## src/rtl/nasti_read_burst_splitter_pkg.sv

```systemverilog
// Shared NASTI definitions for the read burst splitter: FSM states, AR burst
// and R response encodings, and the 4 KB page size.
package nasti_read_burst_splitter_pkg;

    typedef enum logic [1:0] {
        S_IDLE = 2'd0,
        S_AR   = 2'd1,
        S_R    = 2'd2
    } state_e;

    localparam logic [1:0] BURST_FIXED = 2'b00;
    localparam logic [1:0] BURST_INCR  = 2'b01;
    localparam logic [1:0] BURST_WRAP  = 2'b10;

    localparam logic [1:0] RESP_OKAY   = 2'b00;
    localparam logic [1:0] RESP_EXOKAY = 2'b01;
    localparam logic [1:0] RESP_SLVERR = 2'b10;
    localparam logic [1:0] RESP_DECERR = 2'b11;

    // Bytes in one page; a burst must never cross this boundary.
    localparam logic [12:0] BYTES_4K = 13'h1000;

endpackage

```

## src/rtl/nasti_read_burst_splitter_if.sv

```systemverilog
// NASTI read-channel bundle (AR + R). The master modport issues requests and
// consumes data; the slave modport is its mirror image.
interface nasti_read_burst_splitter_if #(
    parameter int ID_WIDTH   = 2,
    parameter int ADDR_WIDTH = 32,
    parameter int DATA_WIDTH = 64,
    parameter int USER_WIDTH = 1
);
    logic [ID_WIDTH-1:0]   ar_id;
    logic [ADDR_WIDTH-1:0] ar_addr;
    logic [7:0]            ar_len;
    logic [2:0]            ar_size;
    logic [1:0]            ar_burst;
    logic                  ar_lock;
    logic [3:0]            ar_cache;
    logic [2:0]            ar_prot;
    logic [3:0]            ar_qos;
    logic [3:0]            ar_region;
    logic [USER_WIDTH-1:0] ar_user;
    logic                  ar_valid;
    logic                  ar_ready;

    logic [ID_WIDTH-1:0]   r_id;
    logic [DATA_WIDTH-1:0] r_data;
    logic [1:0]            r_resp;
    logic                  r_last;
    logic [USER_WIDTH-1:0] r_user;
    logic                  r_valid;
    logic                  r_ready;

    modport master (
        output ar_id, ar_addr, ar_len, ar_size, ar_burst, ar_lock, ar_cache,
               ar_prot, ar_qos, ar_region, ar_user, ar_valid,
        input  ar_ready,
        input  r_id, r_data, r_resp, r_last, r_user, r_valid,
        output r_ready
    );

    modport slave (
        input  ar_id, ar_addr, ar_len, ar_size, ar_burst, ar_lock, ar_cache,
               ar_prot, ar_qos, ar_region, ar_user, ar_valid,
        output ar_ready,
        output r_id, r_data, r_resp, r_last, r_user, r_valid,
        input  r_ready
    );

endinterface

```

## src/rtl/nasti_read_burst_splitter_chunker.sv

```systemverilog
// nasti_burst_chunker: combinational sub-burst size and follow-on address for
// an INCR burst. Shared with the write-side splitter.
// Optional macro NASTI_SPLIT_4K_EN: also stop each chunk at the next 4 KB page.
module nasti_burst_chunker
    import nasti_read_burst_splitter_pkg::*;
#(
    parameter int ADDR_WIDTH = 32,
    parameter int MAX_BEATS  = 16
) (
    input  logic [ADDR_WIDTH-1:0] addr_i,
    input  logic [8:0]            beats_rem_i,
    input  logic [2:0]            size_i,
    output logic [8:0]            chunk_o,
    output logic [ADDR_WIDTH-1:0] next_addr_o
);
    localparam logic [8:0] MAX_CHUNK = 9'(MAX_BEATS);

    logic [ADDR_WIDTH-1:0] addr_aligned;
    logic [8:0]            chunk;
`ifdef NASTI_SPLIT_4K_EN
    logic [12:0]           beats_4k;
`endif

    // Take the smallest of remaining beats, MAX_BEATS and (optionally) beats to the page edge.
    always_comb begin
        // NOTE: every combinational output gets a value before any condition, so no latch is inferred.
        addr_aligned = addr_i & ~((ADDR_WIDTH'(1) << size_i) - ADDR_WIDTH'(1));
        chunk        = (beats_rem_i < MAX_CHUNK) ? beats_rem_i : MAX_CHUNK;
`ifdef NASTI_SPLIT_4K_EN
        beats_4k = (BYTES_4K - {1'b0, addr_aligned[11:0]}) >> size_i;
        if ({4'b0, chunk} > beats_4k) begin
            chunk = beats_4k[8:0];
        end
`endif
        chunk_o     = chunk;
        next_addr_o = addr_aligned + (ADDR_WIDTH'(chunk) << size_i);
    end

endmodule

```

## src/rtl/nasti_read_burst_splitter.sv

```systemverilog
// nasti_read_burst_splitter: splits one master INCR read burst into slave
// sub-bursts of at most MAX_BEATS beats and re-merges the R stream so only the
// final beat carries r_last. One outstanding transaction at a time.
// Optional macro NASTI_SPLIT_4K_EN (in nasti_burst_chunker): never cross 4 KB.
module nasti_read_burst_splitter
    import nasti_read_burst_splitter_pkg::*;
#(
    parameter int ID_WIDTH   = 2,
    parameter int ADDR_WIDTH = 32,
    parameter int DATA_WIDTH = 64,
    parameter int USER_WIDTH = 1,
    parameter int MAX_BEATS  = 16
) (
    input  logic                               clk,
    input  logic                               rstn,
    nasti_read_burst_splitter_if.slave         master_if,
    nasti_read_burst_splitter_if.master        slave_if
);
    localparam logic [2:0] MAX_SIZE = 3'($clog2(DATA_WIDTH / 8));

    state_e                state_q, state_d;
    logic [ADDR_WIDTH-1:0] addr_q, addr_d;
    logic [8:0]            beats_rem_q, beats_rem_d;
    logic [7:0]            beat_cnt_q, beat_cnt_d;
    logic [7:0]            cur_len_q, cur_len_d;

    // Latched request fields, replayed on every sub-burst.
    logic [ID_WIDTH-1:0]   id_q;
    logic [2:0]            size_q;
    logic [1:0]            burst_q;
    logic                  lock_q;
    logic [3:0]            cache_q;
    logic [2:0]            prot_q;
    logic [3:0]            qos_q;
    logic [3:0]            region_q;
    logic [USER_WIDTH-1:0] user_q;

    logic [8:0]            chunk;
    logic [ADDR_WIDTH-1:0] next_addr;
    logic                  master_ar_hs, slave_ar_hs, slave_r_hs;
    logic                  unused_r_id;

    nasti_burst_chunker #(
        .ADDR_WIDTH (ADDR_WIDTH),
        .MAX_BEATS  (MAX_BEATS)
    ) u_chunker (
        .addr_i      (addr_q),
        .beats_rem_i (beats_rem_q),
        .size_i      (size_q),
        .chunk_o     (chunk),
        .next_addr_o (next_addr)
    );

    assign master_ar_hs = master_if.ar_valid && master_if.ar_ready;
    assign slave_ar_hs  = slave_if.ar_valid && slave_if.ar_ready;
    assign slave_r_hs   = slave_if.r_valid && slave_if.r_ready;
    // The downstream ID is not trusted; the latched request ID is returned instead.
    assign unused_r_id  = ^slave_if.r_id;

    // Request handshake and sub-burst AR fields.
    assign master_if.ar_ready  = (state_q == S_IDLE);
    assign slave_if.ar_valid  = (state_q == S_AR);
    assign slave_if.ar_id     = id_q;
    assign slave_if.ar_addr   = addr_q;
    assign slave_if.ar_len    = 8'(chunk - 9'd1);
    assign slave_if.ar_size   = size_q;
    assign slave_if.ar_burst  = burst_q;
    assign slave_if.ar_lock   = lock_q;
    assign slave_if.ar_cache  = cache_q;
    assign slave_if.ar_prot   = prot_q;
    assign slave_if.ar_qos    = qos_q;
    assign slave_if.ar_region = region_q;
    assign slave_if.ar_user   = user_q;

    // Zero-latency R pass-through, gated to the data phase.
    assign master_if.r_valid = slave_if.r_valid && (state_q == S_R);
    assign slave_if.r_ready  = master_if.r_ready && (state_q == S_R);
    assign master_if.r_id    = id_q;
    assign master_if.r_data  = slave_if.r_data;
    assign master_if.r_resp  = slave_if.r_resp;
    assign master_if.r_user  = slave_if.r_user;
    assign master_if.r_last  = slave_if.r_last && (beats_rem_q == 9'd0);

    // Next-state logic: accept request, issue sub-burst AR, stream its beats, repeat.
    always_comb begin
        state_d     = state_q;
        addr_d      = addr_q;
        beats_rem_d = beats_rem_q;
        beat_cnt_d  = beat_cnt_q;
        cur_len_d   = cur_len_q;
        unique case (state_q)
            S_IDLE: begin
                if (master_ar_hs) begin
                    state_d     = S_AR;
                    addr_d      = master_if.ar_addr;
                    beats_rem_d = {1'b0, master_if.ar_len} + 9'd1;
                end
            end
            S_AR: begin
                if (slave_ar_hs) begin
                    state_d     = S_R;
                    addr_d      = next_addr;
                    beats_rem_d = beats_rem_q - chunk;
                    beat_cnt_d  = 8'd0;
                    cur_len_d   = 8'(chunk - 9'd1);
                end
            end
            S_R: begin
                if (slave_r_hs) begin
                    beat_cnt_d = beat_cnt_q + 8'd1;
                    if (slave_if.r_last) begin
                        state_d = (beats_rem_q == 9'd0) ? S_IDLE : S_AR;
                    end
                end
            end
            default: state_d = S_IDLE;
        endcase
    end

    // FSM and burst-progress registers.
    always_ff @(posedge clk or negedge rstn) begin
        if (!rstn) begin
            state_q     <= S_IDLE;
            addr_q      <= '0;
            beats_rem_q <= '0;
            beat_cnt_q  <= '0;
            cur_len_q   <= '0;
        end else begin
            // NOTE: sequential state uses non-blocking assignments so every register samples pre-edge values.
            state_q     <= state_d;
            addr_q      <= addr_d;
            beats_rem_q <= beats_rem_d;
            beat_cnt_q  <= beat_cnt_d;
            cur_len_q   <= cur_len_d;
        end
    end

    // Capture the request fields that every sub-burst repeats.
    always_ff @(posedge clk or negedge rstn) begin
        if (!rstn) begin
            id_q     <= '0;
            size_q   <= '0;
            burst_q  <= BURST_INCR;
            lock_q   <= 1'b0;
            cache_q  <= '0;
            prot_q   <= '0;
            qos_q    <= '0;
            region_q <= '0;
            user_q   <= '0;
        end else if (master_ar_hs) begin
            id_q     <= master_if.ar_id;
            size_q   <= master_if.ar_size;
            burst_q  <= master_if.ar_burst;
            lock_q   <= master_if.ar_lock;
            cache_q  <= master_if.ar_cache;
            prot_q   <= master_if.ar_prot;
            qos_q    <= master_if.ar_qos;
            region_q <= master_if.ar_region;
            user_q   <= master_if.ar_user;
        end
    end

    // Protocol sanity checks on requests and sub-burst beat framing.
    always @(posedge clk) begin
        if (rstn && master_ar_hs) begin
            assert (master_if.ar_burst == BURST_INCR && master_if.ar_size <= MAX_SIZE)
            else $fatal(1, "unsupported read request: burst %0d size %0d",
                        master_if.ar_burst, master_if.ar_size);
        end
        if (rstn && slave_r_hs) begin
            assert (slave_if.r_last == (beat_cnt_q == cur_len_q))
            else $fatal(1, "slave r_last misplaced at beat %0d of len %0d",
                        beat_cnt_q, cur_len_q);
        end
    end

endmodule

```

## src/flat_wrapper.sv

```systemverilog
// flat-port wrapper written by rule: the top's interface ports become plain ports
module nasti_read_burst_splitter_flat import nasti_read_burst_splitter_pkg::*;
#(
    parameter int ID_WIDTH   = 2,
    parameter int ADDR_WIDTH = 32,
    parameter int DATA_WIDTH = 64,
    parameter int USER_WIDTH = 1,
    parameter int MAX_BEATS  = 16
)
  (clk, rstn, master_if_ar_id, master_if_ar_addr, master_if_ar_len, master_if_ar_size, master_if_ar_burst, master_if_ar_lock, master_if_ar_cache, master_if_ar_prot, master_if_ar_qos, master_if_ar_region, master_if_ar_user, master_if_ar_valid, master_if_ar_ready, master_if_r_id, master_if_r_data, master_if_r_resp, master_if_r_last, master_if_r_user, master_if_r_valid, master_if_r_ready, slave_if_ar_id, slave_if_ar_addr, slave_if_ar_len, slave_if_ar_size, slave_if_ar_burst, slave_if_ar_lock, slave_if_ar_cache, slave_if_ar_prot, slave_if_ar_qos, slave_if_ar_region, slave_if_ar_user, slave_if_ar_valid, slave_if_ar_ready, slave_if_r_id, slave_if_r_data, slave_if_r_resp, slave_if_r_last, slave_if_r_user, slave_if_r_valid, slave_if_r_ready);
  nasti_read_burst_splitter_if #(.ID_WIDTH(ID_WIDTH), .ADDR_WIDTH(ADDR_WIDTH), .DATA_WIDTH(DATA_WIDTH), .USER_WIDTH(USER_WIDTH)) master_if_i ();
  nasti_read_burst_splitter_if #(.ID_WIDTH(ID_WIDTH), .ADDR_WIDTH(ADDR_WIDTH), .DATA_WIDTH(DATA_WIDTH), .USER_WIDTH(USER_WIDTH)) slave_if_i ();
  input  logic clk;
  input  logic rstn;
  input wire logic [$bits(master_if_i.ar_id)-1:0] master_if_ar_id;
  input wire logic [$bits(master_if_i.ar_addr)-1:0] master_if_ar_addr;
  input wire logic [$bits(master_if_i.ar_len)-1:0] master_if_ar_len;
  input wire logic [$bits(master_if_i.ar_size)-1:0] master_if_ar_size;
  input wire logic [$bits(master_if_i.ar_burst)-1:0] master_if_ar_burst;
  input wire logic [$bits(master_if_i.ar_lock)-1:0] master_if_ar_lock;
  input wire logic [$bits(master_if_i.ar_cache)-1:0] master_if_ar_cache;
  input wire logic [$bits(master_if_i.ar_prot)-1:0] master_if_ar_prot;
  input wire logic [$bits(master_if_i.ar_qos)-1:0] master_if_ar_qos;
  input wire logic [$bits(master_if_i.ar_region)-1:0] master_if_ar_region;
  input wire logic [$bits(master_if_i.ar_user)-1:0] master_if_ar_user;
  input wire logic [$bits(master_if_i.ar_valid)-1:0] master_if_ar_valid;
  output wire logic [$bits(master_if_i.ar_ready)-1:0] master_if_ar_ready;
  output wire logic [$bits(master_if_i.r_id)-1:0] master_if_r_id;
  output wire logic [$bits(master_if_i.r_data)-1:0] master_if_r_data;
  output wire logic [$bits(master_if_i.r_resp)-1:0] master_if_r_resp;
  output wire logic [$bits(master_if_i.r_last)-1:0] master_if_r_last;
  output wire logic [$bits(master_if_i.r_user)-1:0] master_if_r_user;
  output wire logic [$bits(master_if_i.r_valid)-1:0] master_if_r_valid;
  input wire logic [$bits(master_if_i.r_ready)-1:0] master_if_r_ready;
  output wire logic [$bits(slave_if_i.ar_id)-1:0] slave_if_ar_id;
  output wire logic [$bits(slave_if_i.ar_addr)-1:0] slave_if_ar_addr;
  output wire logic [$bits(slave_if_i.ar_len)-1:0] slave_if_ar_len;
  output wire logic [$bits(slave_if_i.ar_size)-1:0] slave_if_ar_size;
  output wire logic [$bits(slave_if_i.ar_burst)-1:0] slave_if_ar_burst;
  output wire logic [$bits(slave_if_i.ar_lock)-1:0] slave_if_ar_lock;
  output wire logic [$bits(slave_if_i.ar_cache)-1:0] slave_if_ar_cache;
  output wire logic [$bits(slave_if_i.ar_prot)-1:0] slave_if_ar_prot;
  output wire logic [$bits(slave_if_i.ar_qos)-1:0] slave_if_ar_qos;
  output wire logic [$bits(slave_if_i.ar_region)-1:0] slave_if_ar_region;
  output wire logic [$bits(slave_if_i.ar_user)-1:0] slave_if_ar_user;
  output wire logic [$bits(slave_if_i.ar_valid)-1:0] slave_if_ar_valid;
  input wire logic [$bits(slave_if_i.ar_ready)-1:0] slave_if_ar_ready;
  input wire logic [$bits(slave_if_i.r_id)-1:0] slave_if_r_id;
  input wire logic [$bits(slave_if_i.r_data)-1:0] slave_if_r_data;
  input wire logic [$bits(slave_if_i.r_resp)-1:0] slave_if_r_resp;
  input wire logic [$bits(slave_if_i.r_last)-1:0] slave_if_r_last;
  input wire logic [$bits(slave_if_i.r_user)-1:0] slave_if_r_user;
  input wire logic [$bits(slave_if_i.r_valid)-1:0] slave_if_r_valid;
  output wire logic [$bits(slave_if_i.r_ready)-1:0] slave_if_r_ready;
  assign master_if_i.ar_id = master_if_ar_id;
  assign master_if_i.ar_addr = master_if_ar_addr;
  assign master_if_i.ar_len = master_if_ar_len;
  assign master_if_i.ar_size = master_if_ar_size;
  assign master_if_i.ar_burst = master_if_ar_burst;
  assign master_if_i.ar_lock = master_if_ar_lock;
  assign master_if_i.ar_cache = master_if_ar_cache;
  assign master_if_i.ar_prot = master_if_ar_prot;
  assign master_if_i.ar_qos = master_if_ar_qos;
  assign master_if_i.ar_region = master_if_ar_region;
  assign master_if_i.ar_user = master_if_ar_user;
  assign master_if_i.ar_valid = master_if_ar_valid;
  assign master_if_ar_ready = master_if_i.ar_ready;
  assign master_if_r_id = master_if_i.r_id;
  assign master_if_r_data = master_if_i.r_data;
  assign master_if_r_resp = master_if_i.r_resp;
  assign master_if_r_last = master_if_i.r_last;
  assign master_if_r_user = master_if_i.r_user;
  assign master_if_r_valid = master_if_i.r_valid;
  assign master_if_i.r_ready = master_if_r_ready;
  assign slave_if_ar_id = slave_if_i.ar_id;
  assign slave_if_ar_addr = slave_if_i.ar_addr;
  assign slave_if_ar_len = slave_if_i.ar_len;
  assign slave_if_ar_size = slave_if_i.ar_size;
  assign slave_if_ar_burst = slave_if_i.ar_burst;
  assign slave_if_ar_lock = slave_if_i.ar_lock;
  assign slave_if_ar_cache = slave_if_i.ar_cache;
  assign slave_if_ar_prot = slave_if_i.ar_prot;
  assign slave_if_ar_qos = slave_if_i.ar_qos;
  assign slave_if_ar_region = slave_if_i.ar_region;
  assign slave_if_ar_user = slave_if_i.ar_user;
  assign slave_if_ar_valid = slave_if_i.ar_valid;
  assign slave_if_i.ar_ready = slave_if_ar_ready;
  assign slave_if_i.r_id = slave_if_r_id;
  assign slave_if_i.r_data = slave_if_r_data;
  assign slave_if_i.r_resp = slave_if_r_resp;
  assign slave_if_i.r_last = slave_if_r_last;
  assign slave_if_i.r_user = slave_if_r_user;
  assign slave_if_i.r_valid = slave_if_r_valid;
  assign slave_if_r_ready = slave_if_i.r_ready;
  nasti_read_burst_splitter #(.ID_WIDTH(ID_WIDTH), .ADDR_WIDTH(ADDR_WIDTH), .DATA_WIDTH(DATA_WIDTH), .USER_WIDTH(USER_WIDTH), .MAX_BEATS(MAX_BEATS)) u_core (.clk(clk), .rstn(rstn), .master_if(master_if_i), .slave_if(slave_if_i));
endmodule
```

## config.mk

```make
export PLATFORM = asap7
export DESIGN_NAME = nasti_read_burst_splitter_flat
export DESIGN_NICKNAME = d
export VERILOG_FILES = /design/src/rtl/nasti_read_burst_splitter_pkg.sv /design/src/rtl/nasti_read_burst_splitter_if.sv /design/src/rtl/nasti_read_burst_splitter_chunker.sv /design/src/rtl/nasti_read_burst_splitter.sv /design/src/flat_wrapper.sv
export SDC_FILE = /design/constraint.sdc
export NUM_CORES = 1
export LEC_CHECK = 0
export BUFFER_PORTS_ARGS = -buffer_cell BUFx2_ASAP7_75t_R
export CAP_MARGIN = 20
export CORE_UTILIZATION = 50
export CORNER = BC
export DETAILED_ROUTE_END_ITERATION = 16
export PLACE_DENSITY_LB_ADDON = 0.05
export SYNTH_ARGS = -nofsm -noshare
export SYNTH_HDL_FRONTEND = slang
export SYNTH_SLANG_ARGS = --single-unit
```

## constraint.sdc

```tcl
# times in ps, capacitances in fF
create_clock -name clk -period 390 [get_ports clk]
set_input_delay 39 -clock clk [delete_from_list [all_inputs] [get_ports clk]]
set_output_delay 39 -clock clk [all_outputs]
set_load 2 [all_outputs]
```

## Word level (Yosys, flattened, before mapping)

Cells that the tools add are included.

- Equal/unequal tests: 6
- Bitwise operators: 2
- Shift operators: 2
- Multiplexer cells: 13
- $add $sub $neg: 5
- Reduce and logical (&&, ||, !) cells: 11
- $lt $le $gt $ge: 1

Operators with widths:

| operator | number |
|---|---|
| $mux 32 | 2 |
| $pmux 32 s2 | 1 |
| $add 32x32->32 | 1 |
| $and 32x32->32 | 1 |
| $not 32->32 | 1 |
| $shl 1x3->32 const A | 1 |
| $shl 9x3->32 | 1 |
| $sub 32x1->32 const B | 1 |
| $mux 9 | 3 |
| $pmux 9 s2 | 1 |
| $add 8x1->9 const B | 1 |
| $logic_not 9->1 | 1 |
| $lt 9x5->1 const B | 1 |
| $sub 9x9->9 | 1 |
| $mux 2 | 4 |
| $sub 8x1->8 const B | 1 |
| $logic_and 1x1->1 | 6 |
| $ne 2x2->1 const B | 3 |
| $pmux 2 s3 | 1 |
| $reduce_and 4->1 | 1 |
| $reduce_and 3->1 | 1 |
| $eq 2x1->1 const B | 1 |
| $eq 2x2->1 const B | 1 |
| $logic_not 2->1 | 1 |
| 3 further kinds | 3 |

- Input bits: 140
- Flip-flop bits (word level): 67
- Output and inout bits: 138
- Word-level logic and storage cells: 52

## Logic depth before layout (Yosys ltp)

Gate-level depths: netlist of the first run.

- Depth after elaboration: 7
- Mapped depth: 15
- Depth with buffers taken out: 13

## Modules after synthesis

Synthesis of the first run repeated with hierarchy kept, for this count alone.

- Cell total of the unflattened synthesis: 826
- Area, all modules: 97.088 um^2

Modules (own cells, without submodules):

| module | sequential area each (um^2) | area each (um^2) | instances | cells an instance |
|---|---|---|---|---|
| nasti_read_burst_splitter | 25.398 | 66.922 | 1 | 548 |
| nasti_burst_chunker | 0.000 | 30.166 | 1 | 278 |

## Least setup slack after synthesis of the first run

Ideal clock, no wire load.

- Kind: register -> register
- From: register u_core.beats_rem_q[7]
- To: register u_core.addr_q[30] (netlist: u_core.slave_if.ar_addr[30])
- Data required time: 384.1 ps
- Stages on the path, launching flop included: 15
- Data arrival time: 349.2 ps
- Period minus slack after synthesis: 355.1 ps
- Setup slack: 34.9 ps
- Setup time: 5.9 ps
- Buffers on the path: 1
- Cell sequence: DFFASRHQNx1 -> AND5x2 -> OA211x2 -> AND3x1 -> FAx1 -> INVx1 -> OA211x2 -> AO21x1 -> AO31x2 -> AO21x1 -> AND3x1 -> BUFx6f -> NAND2x2 -> OR5x1 -> OA211x2

- Word-level cells in the longest chain between the ends: 6

RTL lines:

| what | line | source |
|---|---|---|
| from (decl) | nasti_read_burst_splitter.sv:23 | `logic [8:0] beats_rem_q, beats_rem_d;` |
| from (signal assigned) | nasti_read_burst_splitter.sv:132 | `beats_rem_q <= beats_rem_d;` |
| $lt 9x5->1 | nasti_read_burst_splitter_chunker.sv:28 | `chunk = (beats_rem_i < MAX_CHUNK) ? beats_rem_i : MAX_CHUNK;` |
| $mux 9 (*) | nasti_read_burst_splitter_chunker.sv:28 |  |
| $shl 9x3->32 (*) | nasti_read_burst_splitter_chunker.sv:36 | `next_addr_o = addr_aligned + (ADDR_WIDTH'(chunk) << size_i);` |
| $add 32x32->32 (*) | nasti_read_burst_splitter_chunker.sv:36 |  |
| $mux 32 (*) | nasti_read_burst_splitter.sv:100 | `if (slave_ar_hs) begin` |
| $pmux 32 s2 (*) | nasti_read_burst_splitter.sv:91 | `unique case (state_q)` |
| to (signal assigned) | nasti_read_burst_splitter.sv:131 | `addr_q <= addr_d;` |
| to (decl) | nasti_read_burst_splitter.sv:22 | `logic [ADDR_WIDTH-1:0] addr_q, addr_d;` |

Mark *: on every way between the ends. The rest lies on a longest branch, timed or not. The select of a mux whose other input is x is not followed.
A chain may end at the register's enable or synchronous reset.

## Final worst setup path of the first run

- From: register u_core.beats_rem_q[7]
- To: register u_core.addr_q[28] (netlist: u_core.slave_if.ar_addr[28])

Same word-level chain as after synthesis.

==> run_results.csv, run 1 <==
group,metric,value,unit
clocking,htreeDepth,3,
drt,wl_m3,963,um
worst_setup_path,crit_family,"simple AND/OR/NAND/NOR gates",
power_and_ir_drop,pwr_density_cell,24500,nW/um^2
global_routing,grt_overflow,0,
worst_setup_path,crit_end,"u_core.slave_if.ar_addr[28]",
clocking,path_clk_slew,20,ps
worst_hold_path,hold_class,"in2reg",
sta,max_slew_margin,52.6,%
sta,report.final.slew_viol_count,0,
logic_synthesis,synthFlopType,"DFFASRHQNx1",
drt,via_per_inst,7.44,
global_routing,first_global_vias,6332,
drt,wl_m4,251,um
sta,fmax,2.67,GHz
logic_synthesis,synthAdderAreaFrac,0.883,%
sta,finalSetupTns,0,ps
logic_synthesis,synth.area.top_cells,"DFFASRHQNx1, BUFx2, AO21x1",
power_and_ir_drop,p_clk_share,8.5,%
logic_synthesis,ys_async_sr_fraction,100,%
sta,finClkSkew,3.37,ps
floorplan,die_y,14.8,um
final_layout,final_cell_mix,"BUFx2, INVx1, DFFASRHQNx1, TIEHIx1, AO21x1",
sta,hold_viol,0,
sta,rsz0062_at_grt,"no",
worst_setup_path,slowest_stage,"DFFASRHQNx1",
worst_setup_path,rr_worst_depth,15,
final_layout,multiInputGateArea,45.4,um^2
worst_setup_path,rr_endpoint,"u_core.slave_if.ar_addr[28]",
sta,worst_pin_slew,152,ps
drt,postRouteAntennaNets,0,
logic_synthesis,synth-seq-cells,67,
worst_setup_path,crit_cells,15,
worst_setup_path,critPathBufInv,3,
power_and_ir_drop,power_frac_comb,67.0,%
sta,setup_viol,0,
final_layout,layout_commonest_cell,"BUFx2",
worst_setup_path,crit_start,"u_core.beats_rem_q[7]",
floorplan,rows,47,
sta,finalCriticalPeriod,375,ps
worst_setup_path,cp.arrival,410,ps
power_and_ir_drop,seq_power_share,24.5,%
run,cap_violations,0,
worst_setup_path,end_kind,"flop",
global_routing,grt_use_total,11.3,%
drt,drt-total-wl,2110,um
logic_synthesis,synth_top_area_share,30.8,%
logic_synthesis,synth_comb_area_leader,"compound AO/OA/AOI/OAI gates",
worst_setup_path,cp_max_fo,13,
floorplan,core_area,162,um^2
worst_hold_path,hold_path_depth,3,
clocking,cts_tree,"built",
final_layout,n_fill_cell,972,
final_layout,stdcell_area,94.6,um^2
worst_setup_path,max_stage_delay,47,ps
floorplan,dieArea,220,um^2
logic_synthesis,ys_seq_area_share,30.8,%
drt,highest_layer,"M6",
logic_synthesis,synthXorXnorAreaFrac,4.10,%
power_and_ir_drop,p_int,1270,uW
logic_synthesis,synth_cell_types,44,
drt,routedWlPerCell,2.28,um
worst_setup_path,worstPathCellList,"AND5x2 -> BUFx3 -> AND2x2 -> AND2x2 -> FAx1 -> INVx1 -> OA211x2 -> AO21x1 -> AO31x2 -> AO21x1 -> AND3x1 -> NAND2x2 -> BUFx3 -> NAND3x1 -> AND3x1",
logic_synthesis,mappedNetlistArea,82.5,um^2
floorplan,io_pins,278,
final_layout,fin_nets,965,
worst_hold_path,holdCritStartpoint,"master_if_ar_addr[31]",
logic_synthesis,avgSynthCellArea,0.120,um^2
worst_setup_path,crit_type,"reg2reg",
floorplan,start_util,50.8,%
drt,drtIter0Drc,160,
final_layout,area.growth.synth_to_final,14.7,%
worst_setup_path,r2r-start,"u_core.beats_rem_q[7]",
drt,post-route-drc-count,0,
place,placed_cell_area,92.6,um^2
clocking,cts_buffers,9,
final_layout,seq_area,25.4,um^2
run_status,status,"finished clean",
floorplan,dieWidth,14.8,um
final_layout,diodes,0,
drt,vias,6866,
power_and_ir_drop,swShare,45.1,%
sta,finalCritPeriodShare,96.1,%
final_layout,drive_above_1_share,41.0,%
clocking,ctsResizeCount,0,
place,portBuffers,141,
clocking,insertion_delay,49,ps
clocking,clockBufferDepth,2,
worst_setup_path,setup.worst_path.start_class,"flop",
power_and_ir_drop,power_leakage,0.0519,uW
drt,first_pass_iters,4,
logic_synthesis,netlist_instances,688,
clocking,clock-sinks,67,
worst_setup_path,r2r_slack,15,ps
worst_setup_path,critPathRequiredTime,425,ps
global_routing,grt_max_degree,44,
place,dp_hpwl,1590,um
power_and_ir_drop,switching_power,1050,uW
place,globalplace.congestion,0.590,
power_and_ir_drop,peakVddDrop,0.00577,V
clocking,root_buffer,"BUFx4",
drt,drt-m2-wl,787,um
logic_synthesis,yosysTopAreaCell,"DFFASRHQNx1",
logic_synthesis,yosys_warnings,1,
global_routing,grt_first_pass_wirelength,3250,um
logic_synthesis,synth-simple-area-share,24.4,%
logic_synthesis,synth_compound_gate_area_share,25.7,%
metal layers:
layer | vias up | track usage (%)
M7 | - | 0
M6 | 0 | 1.03
M5 | 44 | 3.65
M4 | 156 | 4.12
M3 | 492 | 21.6
M2 | 3658 | 25.7
M1 | 2516 | -
sequential cells by signal, indices dropped and copies added, names as in the netlist, 3 cells and up:
name / count
u_core.slave_if.ar_addr: 32
u_core.slave_if.ar_prot: 3
u_core.slave_if.ar_cache: 4
u_core.slave_if.ar_region: 4
u_core.slave_if.ar_qos: 4
u_core.beats_rem_q: 9
u_core.slave_if.ar_size: 3
area by class of cell:
type                            count  share of cell area [%]
Multi-Input combinational cell    429                    48.0
Tap cell                           94                    2.90
Timing Repair Buffer              167                    13.3
Tie cell                           67                    3.10
Inverter                           83                    3.84
Clock inverter                      6                   0.817
Clock buffer                       10                    1.22
Sequential cell                    67                    26.8
worst min path at each step:
stage / endpoint / slack, ps
6_report: u_core.slave_if.ar_addr[31] / 2
5_1_grt: u_core.slave_if.ar_addr[31] / 0.9
4_1_cts: u_core.slave_if.ar_addr[31] / 0.8
3_5_place_dp: u_core.slave_if.ar_addr[1] / 40
3_3_place_gp: u_core.slave_if.ar_addr[1] / 40
2_1_floorplan: u_core.slave_if.ar_burst[0] / 13
kinds of logic after synthesis:
family                     after synthesis
and+or+nand+nor                        214
buffers and inverters                  191
AOI/OAI and AO/OA                      189
DFF                                     67
xor gates and xnor gates                21
adders and majority gates                5
other                                    1
timing repair:
action	in CTS	in global routing
setup buffers	0	0
hold buffers	1	0
endpoints found under the hold margin	1	0
stage by stage:
stage	cells	utilization, %	total power, uW	hold slack [ps]	setup WS [ps]
after floorplan	754	-	1840	13.2	34.9
after global placement	906	57.0	2100	39.6	26.1
after detailed placement	906	57.0	2120	40.4	23.5
after CTS	923	58.3	2320	0.832	20.1
after global routing	923	58.3	2400	0.876	7.81
final	923	58.3	2320	2.41	15.3
Yosys cell counts (all sizes together), types with 13 or more instances:
master,instances
BUF,108
INV,83
DFFASRHQN,67
AO21,65
AND2,45
OR3,36
OA21,35
AND3,31
NAND2,31
OA211,24
OR4,21
NOR2,15
OR2,13
worst min-delay path, delay by kind of cell:
| family | cells | cell delay [ps] |
|---|---|---|
| buf+inv | 1 | 11 |
| compound gates | 2 | 14 |
power groups by stage:
stage,combinational [uW],sequential (uW),clock [uW]
after global routing,1620,576,208
after CTS,1550,566,201
final,1550,567,198
after detailed placement,1550,574,0
after global placement,1530,572,0
after floorplan,1290,551,0
Note: power is estimated with default switching activity, not from simulation.
==> run 2: changes to the inputs <==
- CTS_BUF_LIST: unset -> BUFx4_ASAP7_75t_R
==> run_results.csv, run 2 (synthesis results as in run 1) <==
group,metric,value,unit
global_routing,grt_max_degree,44,
worst_hold_path,hold_path_depth,3,
floorplan,dieArea,220,um^2
sta,max_slew_margin,51.7,%
place,portBuffers,141,
place,place_ws,23.5,ps
power_and_ir_drop,switching_power,1050,uW
sta,rsz0062_at_grt,"no",
floorplan,core_area,162,um^2
floorplan,rows,47,
place,dp_hpwl,1590,um
place,dp_cells,906,
power_and_ir_drop,power_frac_comb,67.5,%
clocking,htreeDepth,3,
final_layout,final_core_util,58.2,%
clocking,path_clk_slew,20,ps
power_and_ir_drop,seq_power_share,24.7,%
drt,vias,6874,
final_layout,area.growth.synth_to_final,14.5,%
power_and_ir_drop,p_clk_share,7.9,%
sta,setup_viol,0,
final_layout,final_cell_mix,"BUFx2, INVx1, DFFASRHQNx1, TIEHIx1, AO21x1",
drt,drtIter0Drc,183,
worst_setup_path,end_kind,"flop",
final_layout,layout_commonest_cell,"BUFx2",
global_routing,grt_first_pass_wirelength,3240,um
drt,postRouteAntennaNets,0,
drt,routedWlPerCell,2.28,um
clocking,root_buffer,"BUFx4",
power_and_ir_drop,p_int,1250,uW
power_and_ir_drop,p_total,2300,uW
sta,worst_pin_slew,154,ps
run_status,status,"finished clean",
final_layout,final_cells,923,
worst_hold_path,hold_class,"in2reg",
power_and_ir_drop,swShare,45.5,%
clocking,clock-sinks,67,
place,globalplace.congestion,0.590,
run,cap_violations,0,
clocking,ctsResizeCount,0,
sta,fmax,2.67,GHz
final_layout,largest_reg_flops,32,
power_and_ir_drop,power_leakage,0.0517,uW
final_layout,drive_above_1_share,41.0,%
drt,drt-total-wl,2110,um
global_routing,grt_use_total,11.3,%
drt,post-route-drc-count,0,
sta,finalSetupTns,0,ps
power_and_ir_drop,peakVddDrop,0.00576,V
worst_setup_path,crit_start,"u_core.beats_rem_q[7]",
sta,finClkSkew,3.58,ps
clocking,clockBufferDepth,2,
floorplan,io_pins,278,
final_layout,diodes,0,
worst_setup_path,max_stage_delay,47,ps
clocking,cts_tree,"built",
worst_setup_path,rr_worst_depth,15,
final_layout,fin_nets,965,
floorplan,start_util,50.8,%
sta,report.final.slew_viol_count,0,
worst_setup_path,setup.worst_path.start_class,"flop",
worst_setup_path,worstPathCellList,"AND5x2 -> BUFx3 -> AND2x2 -> AND2x2 -> FAx1 -> INVx1 -> OA211x2 -> AO21x1 -> AO31x2 -> AO21x1 -> AND3x1 -> NAND2x2 -> BUFx3 -> NAND3x1 -> AND3x1",
clocking,cts_buffers,9,
power_and_ir_drop,pwr_density_cell,24300,nW/um^2
floorplan,die_y,14.8,um
global_routing,grt_overflow,0,
worst_setup_path,slowest_stage,"DFFASRHQNx1",
sta,finalCriticalPeriod,374,ps
drt,first_pass_iters,4,
floorplan,dieWidth,14.8,um
clocking,insertion_delay,48,ps
worst_setup_path,crit_type,"reg2reg",
drt,via_per_inst,7.45,
worst_setup_path,cp.arrival,409,ps
sta,hold_viol,0,
global_routing,first_global_vias,6327,
worst_setup_path,r2r-start,"u_core.beats_rem_q[7]",
worst_setup_path,critPathRequiredTime,425,ps
worst_setup_path,cp_max_fo,13,
worst_hold_path,holdCritStartpoint,"master_if_ar_addr[31]",
sta,setup_slack,15.8,ps
sta,finalCritPeriodShare,96.0,%
==> run 2: cell type report <==
cell class,instances,area (um^2)
tie,67,2.93
clock buffer,9,0.919
sequential,67,25.4
clock inverter,7,0.831
timing repair buffer,167,12.6
multi-input combinational,429,45.4
tap,94,2.74
inverter,83,3.63
fill,971,67.9
==> run 2: stage by stage <==
stage / hold slack [ps] / area (um^2)
floorplan: 13.2 / 85.4
global placement: 39.6 / 92.6
detailed placement: 40.4 / 92.6
CTS: 0.832 / 94.5
global route: 0.876 / 94.5
finish: 2.69 / 94.5
==> run 2: worst max-delay path, delay by kind of cell, from the launching register on <==
kind	cells	cell delay (ps)
and+or+nand+nor	7	159
adders and majority gates	1	12
DFF	1	47
buffers and inverters	3	57
AOI/OAI and AO/OA	4	80
==> run 2: path summary, 6_finish.rpt <==
path	to	slack, ps
setup / recovery	u_core.slave_if.ar_addr[28]	16
hold / removal	u_core.slave_if.ar_addr[31]	3
setup reg to reg	u_core.slave_if.ar_addr[28]	16
hold reg to reg	u_core.slave_if.ar_addr[1]	41
max in group asynchronous	u_core.beats_rem_q[6]	286
min in group asynchronous	u_core.slave_if.ar_addr[18]	18
==> run 2: per-layer routing <==
| metal | global-route usage [%] | wire, um | share of wire [%] |
|---|---|---|---|
| M6 | 1.03 | 14 | 0.66 |
| M7 | 0 | 0 | 0 |
| M4 | 4.12 | 248 | 12 |
| M2 | 25.7 | 789 | 37 |
| M3 | 21.6 | 960 | 46 |
| M5 | 3.65 | 94 | 4.5 |
==> run 2: power groups by stage <==
stage | Clock (uW) | Combinational, uW | Sequential (uW)
5_1_grt | 192 | 1620 | 575
4_1_cts | 184 | 1550 | 566
6_report | 181 | 1550 | 567
2_1_floorplan | 0 | 1290 | 551
3_5_place_dp | 0 | 1550 | 574
3_3_place_gp | 0 | 1530 | 572
==> run 2: repair_timing <==
action,CTS,global route
hold endpoints to repair,1,0
hold buffers,1,0
setup buffers,0,0
==> run 3: changes to the inputs <==
- RECOVER_POWER: unset -> 50
==> run_results.csv, run 3 (synthesis results as in run 1) <==
group,metric,value,unit
sta,finalCriticalPeriod,374,ps
power_and_ir_drop,switching_power,1050,uW
sta,finalCritPeriodShare,96.0,%
global_routing,grt_use_total,11.3,%
floorplan,start_util,50.8,%
global_routing,first_global_vias,6327,
floorplan,rows,47,
place,dp_hpwl,1590,um
sta,finalSetupTns,0,ps
drt,via_per_inst,7.44,
worst_setup_path,cp.arrival,409,ps
drt,drt-total-wl,2110,um
sta,fmax,2.67,GHz
place,portBuffers,141,
sta,max_slew_margin,51.7,%
global_routing,grt_overflow,0,
clocking,clock-sinks,67,
clocking,post-cts-setup-buffers,0,
place,placed_cell_area,92.6,um^2
final_layout,fin_nets,965,
global_routing,grt_first_pass_wirelength,3240,um
worst_setup_path,critPathRequiredTime,425,ps
power_and_ir_drop,p_clk_share,7.9,%
sta,report.final.slew_viol_count,0,
power_and_ir_drop,swShare,45.5,%
drt,postRouteAntennaNets,0,
run,cap_violations,0,
sta,setup_viol,0,
drt,routedWlPerCell,2.28,um
floorplan,io_pins,278,
global_routing,grt_max_degree,44,
floorplan,core_area,162,um^2
place,globalplace.congestion,0.590,
final_layout,area.growth.synth_to_final,14.5,%
sta,whs,2.69,ps
power_and_ir_drop,seq_power_share,24.7,%
final_layout,diodes,0,
worst_setup_path,rr_worst_depth,15,
sta,rsz0062_at_grt,"no",
power_and_ir_drop,peakVddDrop,0.00576,V
sta,finClkSkew,3.58,ps
sta,worst_pin_slew,154,ps
power_and_ir_drop,p_int,1250,uW
worst_hold_path,hold_class,"in2reg",
power_and_ir_drop,power_leakage,0.0517,uW
worst_setup_path,end_kind,"flop",
clocking,cts_tree,"built",
clocking,clockBufferDepth,2,
drt,post-route-drc-count,0,
run_status,status,"finished clean",
sta,hold_viol,0,
worst_setup_path,crit_type,"reg2reg",
final_layout,drive_above_1_share,41.0,%
power_and_ir_drop,power_frac_comb,67.5,%
clocking,htreeDepth,3,
floorplan,dieArea,220,um^2
floorplan,die_y,14.8,um
final_layout,final_core_util,58.2,%
final_layout,largest_reg_flops,32,
floorplan,dieWidth,14.8,um
clocking,insertion_delay,48,ps
worst_hold_path,hold_path_depth,3,
worst_setup_path,cp_max_fo,13,
clocking,path_clk_slew,20,ps
final_layout,n_fill_cell,972,
power_and_ir_drop,pwr_density_cell,24300,nW/um^2
final_layout,stdcell_area,94.4,um^2
power_and_ir_drop,p_total,2300,uW
clocking,root_buffer,"BUFx4",
clocking,cts_buffers,9,
drt,drtIter0Drc,183,
final_layout,layout_commonest_cell,"BUFx2",
worst_setup_path,setup.worst_path.start_class,"flop",
drt,vias,6871,
final_layout,final_cell_mix,"BUFx2, INVx1, DFFASRHQNx1, TIEHIx1, AO21x1",
drt,first_pass_iters,4,
-- run 3: cell types whose count changed in the layout (fill, tap and decap cells not counted) --
cell and delta:
BUFx2 +1, BUFx3 -1
-- run 3: path summary, 6_finish.rpt --
check,from,endpoint,slack [ps]
min reg2reg,u_core.slave_if.ar_addr[1],u_core.slave_if.ar_addr[1],41
max,u_core.beats_rem_q[7],u_core.slave_if.ar_addr[28],16
min,master_if_ar_addr[31],u_core.slave_if.ar_addr[31],3
min in group asynchronous,rstn,u_core.slave_if.ar_addr[18],18
max in group asynchronous,rstn,u_core.beats_rem_q[6],275
max reg2reg,u_core.beats_rem_q[7],u_core.slave_if.ar_addr[28],16
-- run 3: metrics by stage --
stage | cells | worst slack (ps)
after floorplan | 754 | 34.9
after global placement | 906 | 26.1
after detailed placement | 906 | 23.5
after CTS | 923 | 20.1
after global routing | 923 | 7.81
final | 923 | 15.8
-- run 3: layout make-up --
cell class	count	area, um^2	share of cell area (%)
well taps	94	2.74	2.90
flip-flops and latches	67	25.4	26.9
tie cells	67	2.93	3.10
repair buffers	167	12.6	13.3
clock buffers	9	0.919	0.973
clock inverters	7	0.831	0.880
inverters	83	3.63	3.84
multi-input cells	429	45.4	48.1
-- run 3: critical path: stages, from the launching register on --
cell and delay (ps):
DFFASRHQNx1 47, AND5x2 36, BUFx3 23, AND2x2 21, AND2x2 17, FAx1 12, INVx1 12, OA211x2 20
AO21x1 20, AO31x2 22, AO21x1 19, AND3x1 34, NAND2x2 18, BUFx3 21, NAND3x1 13, AND3x1 21
-- run 3: what timing repair did --
item	4_1_cts	5_1_grt
hold buffers	1	0
gates resized for setup	0	0
hold endpoints to repair	1	0
setup endpoints to repair	0	0
-- run 3: power groups by stage --
stage / clock network, uW / registers [uW] / logic (uW)
2_1_floorplan: 0 / 551 / 1290
3_3_place_gp: 0 / 572 / 1530
3_5_place_dp: 0 / 574 / 1550
4_1_cts: 184 / 566 / 1550
5_1_grt: 192 / 576 / 1620
6_report: 181 / 567 / 1550
-- run 3: metal layers --
metal  share of wire, %  GRT usage [%]  wire length, um  vias to the layer above
M1                    -              -                -                     2515
M2                   37           25.7              789                     3657
M6                 0.66           1.03               14                        0
M5                  4.5           3.65               94                       44
M3                   46           21.6              960                      486
M7                    0              0                0                        -
M4                   12           4.12              248                      169
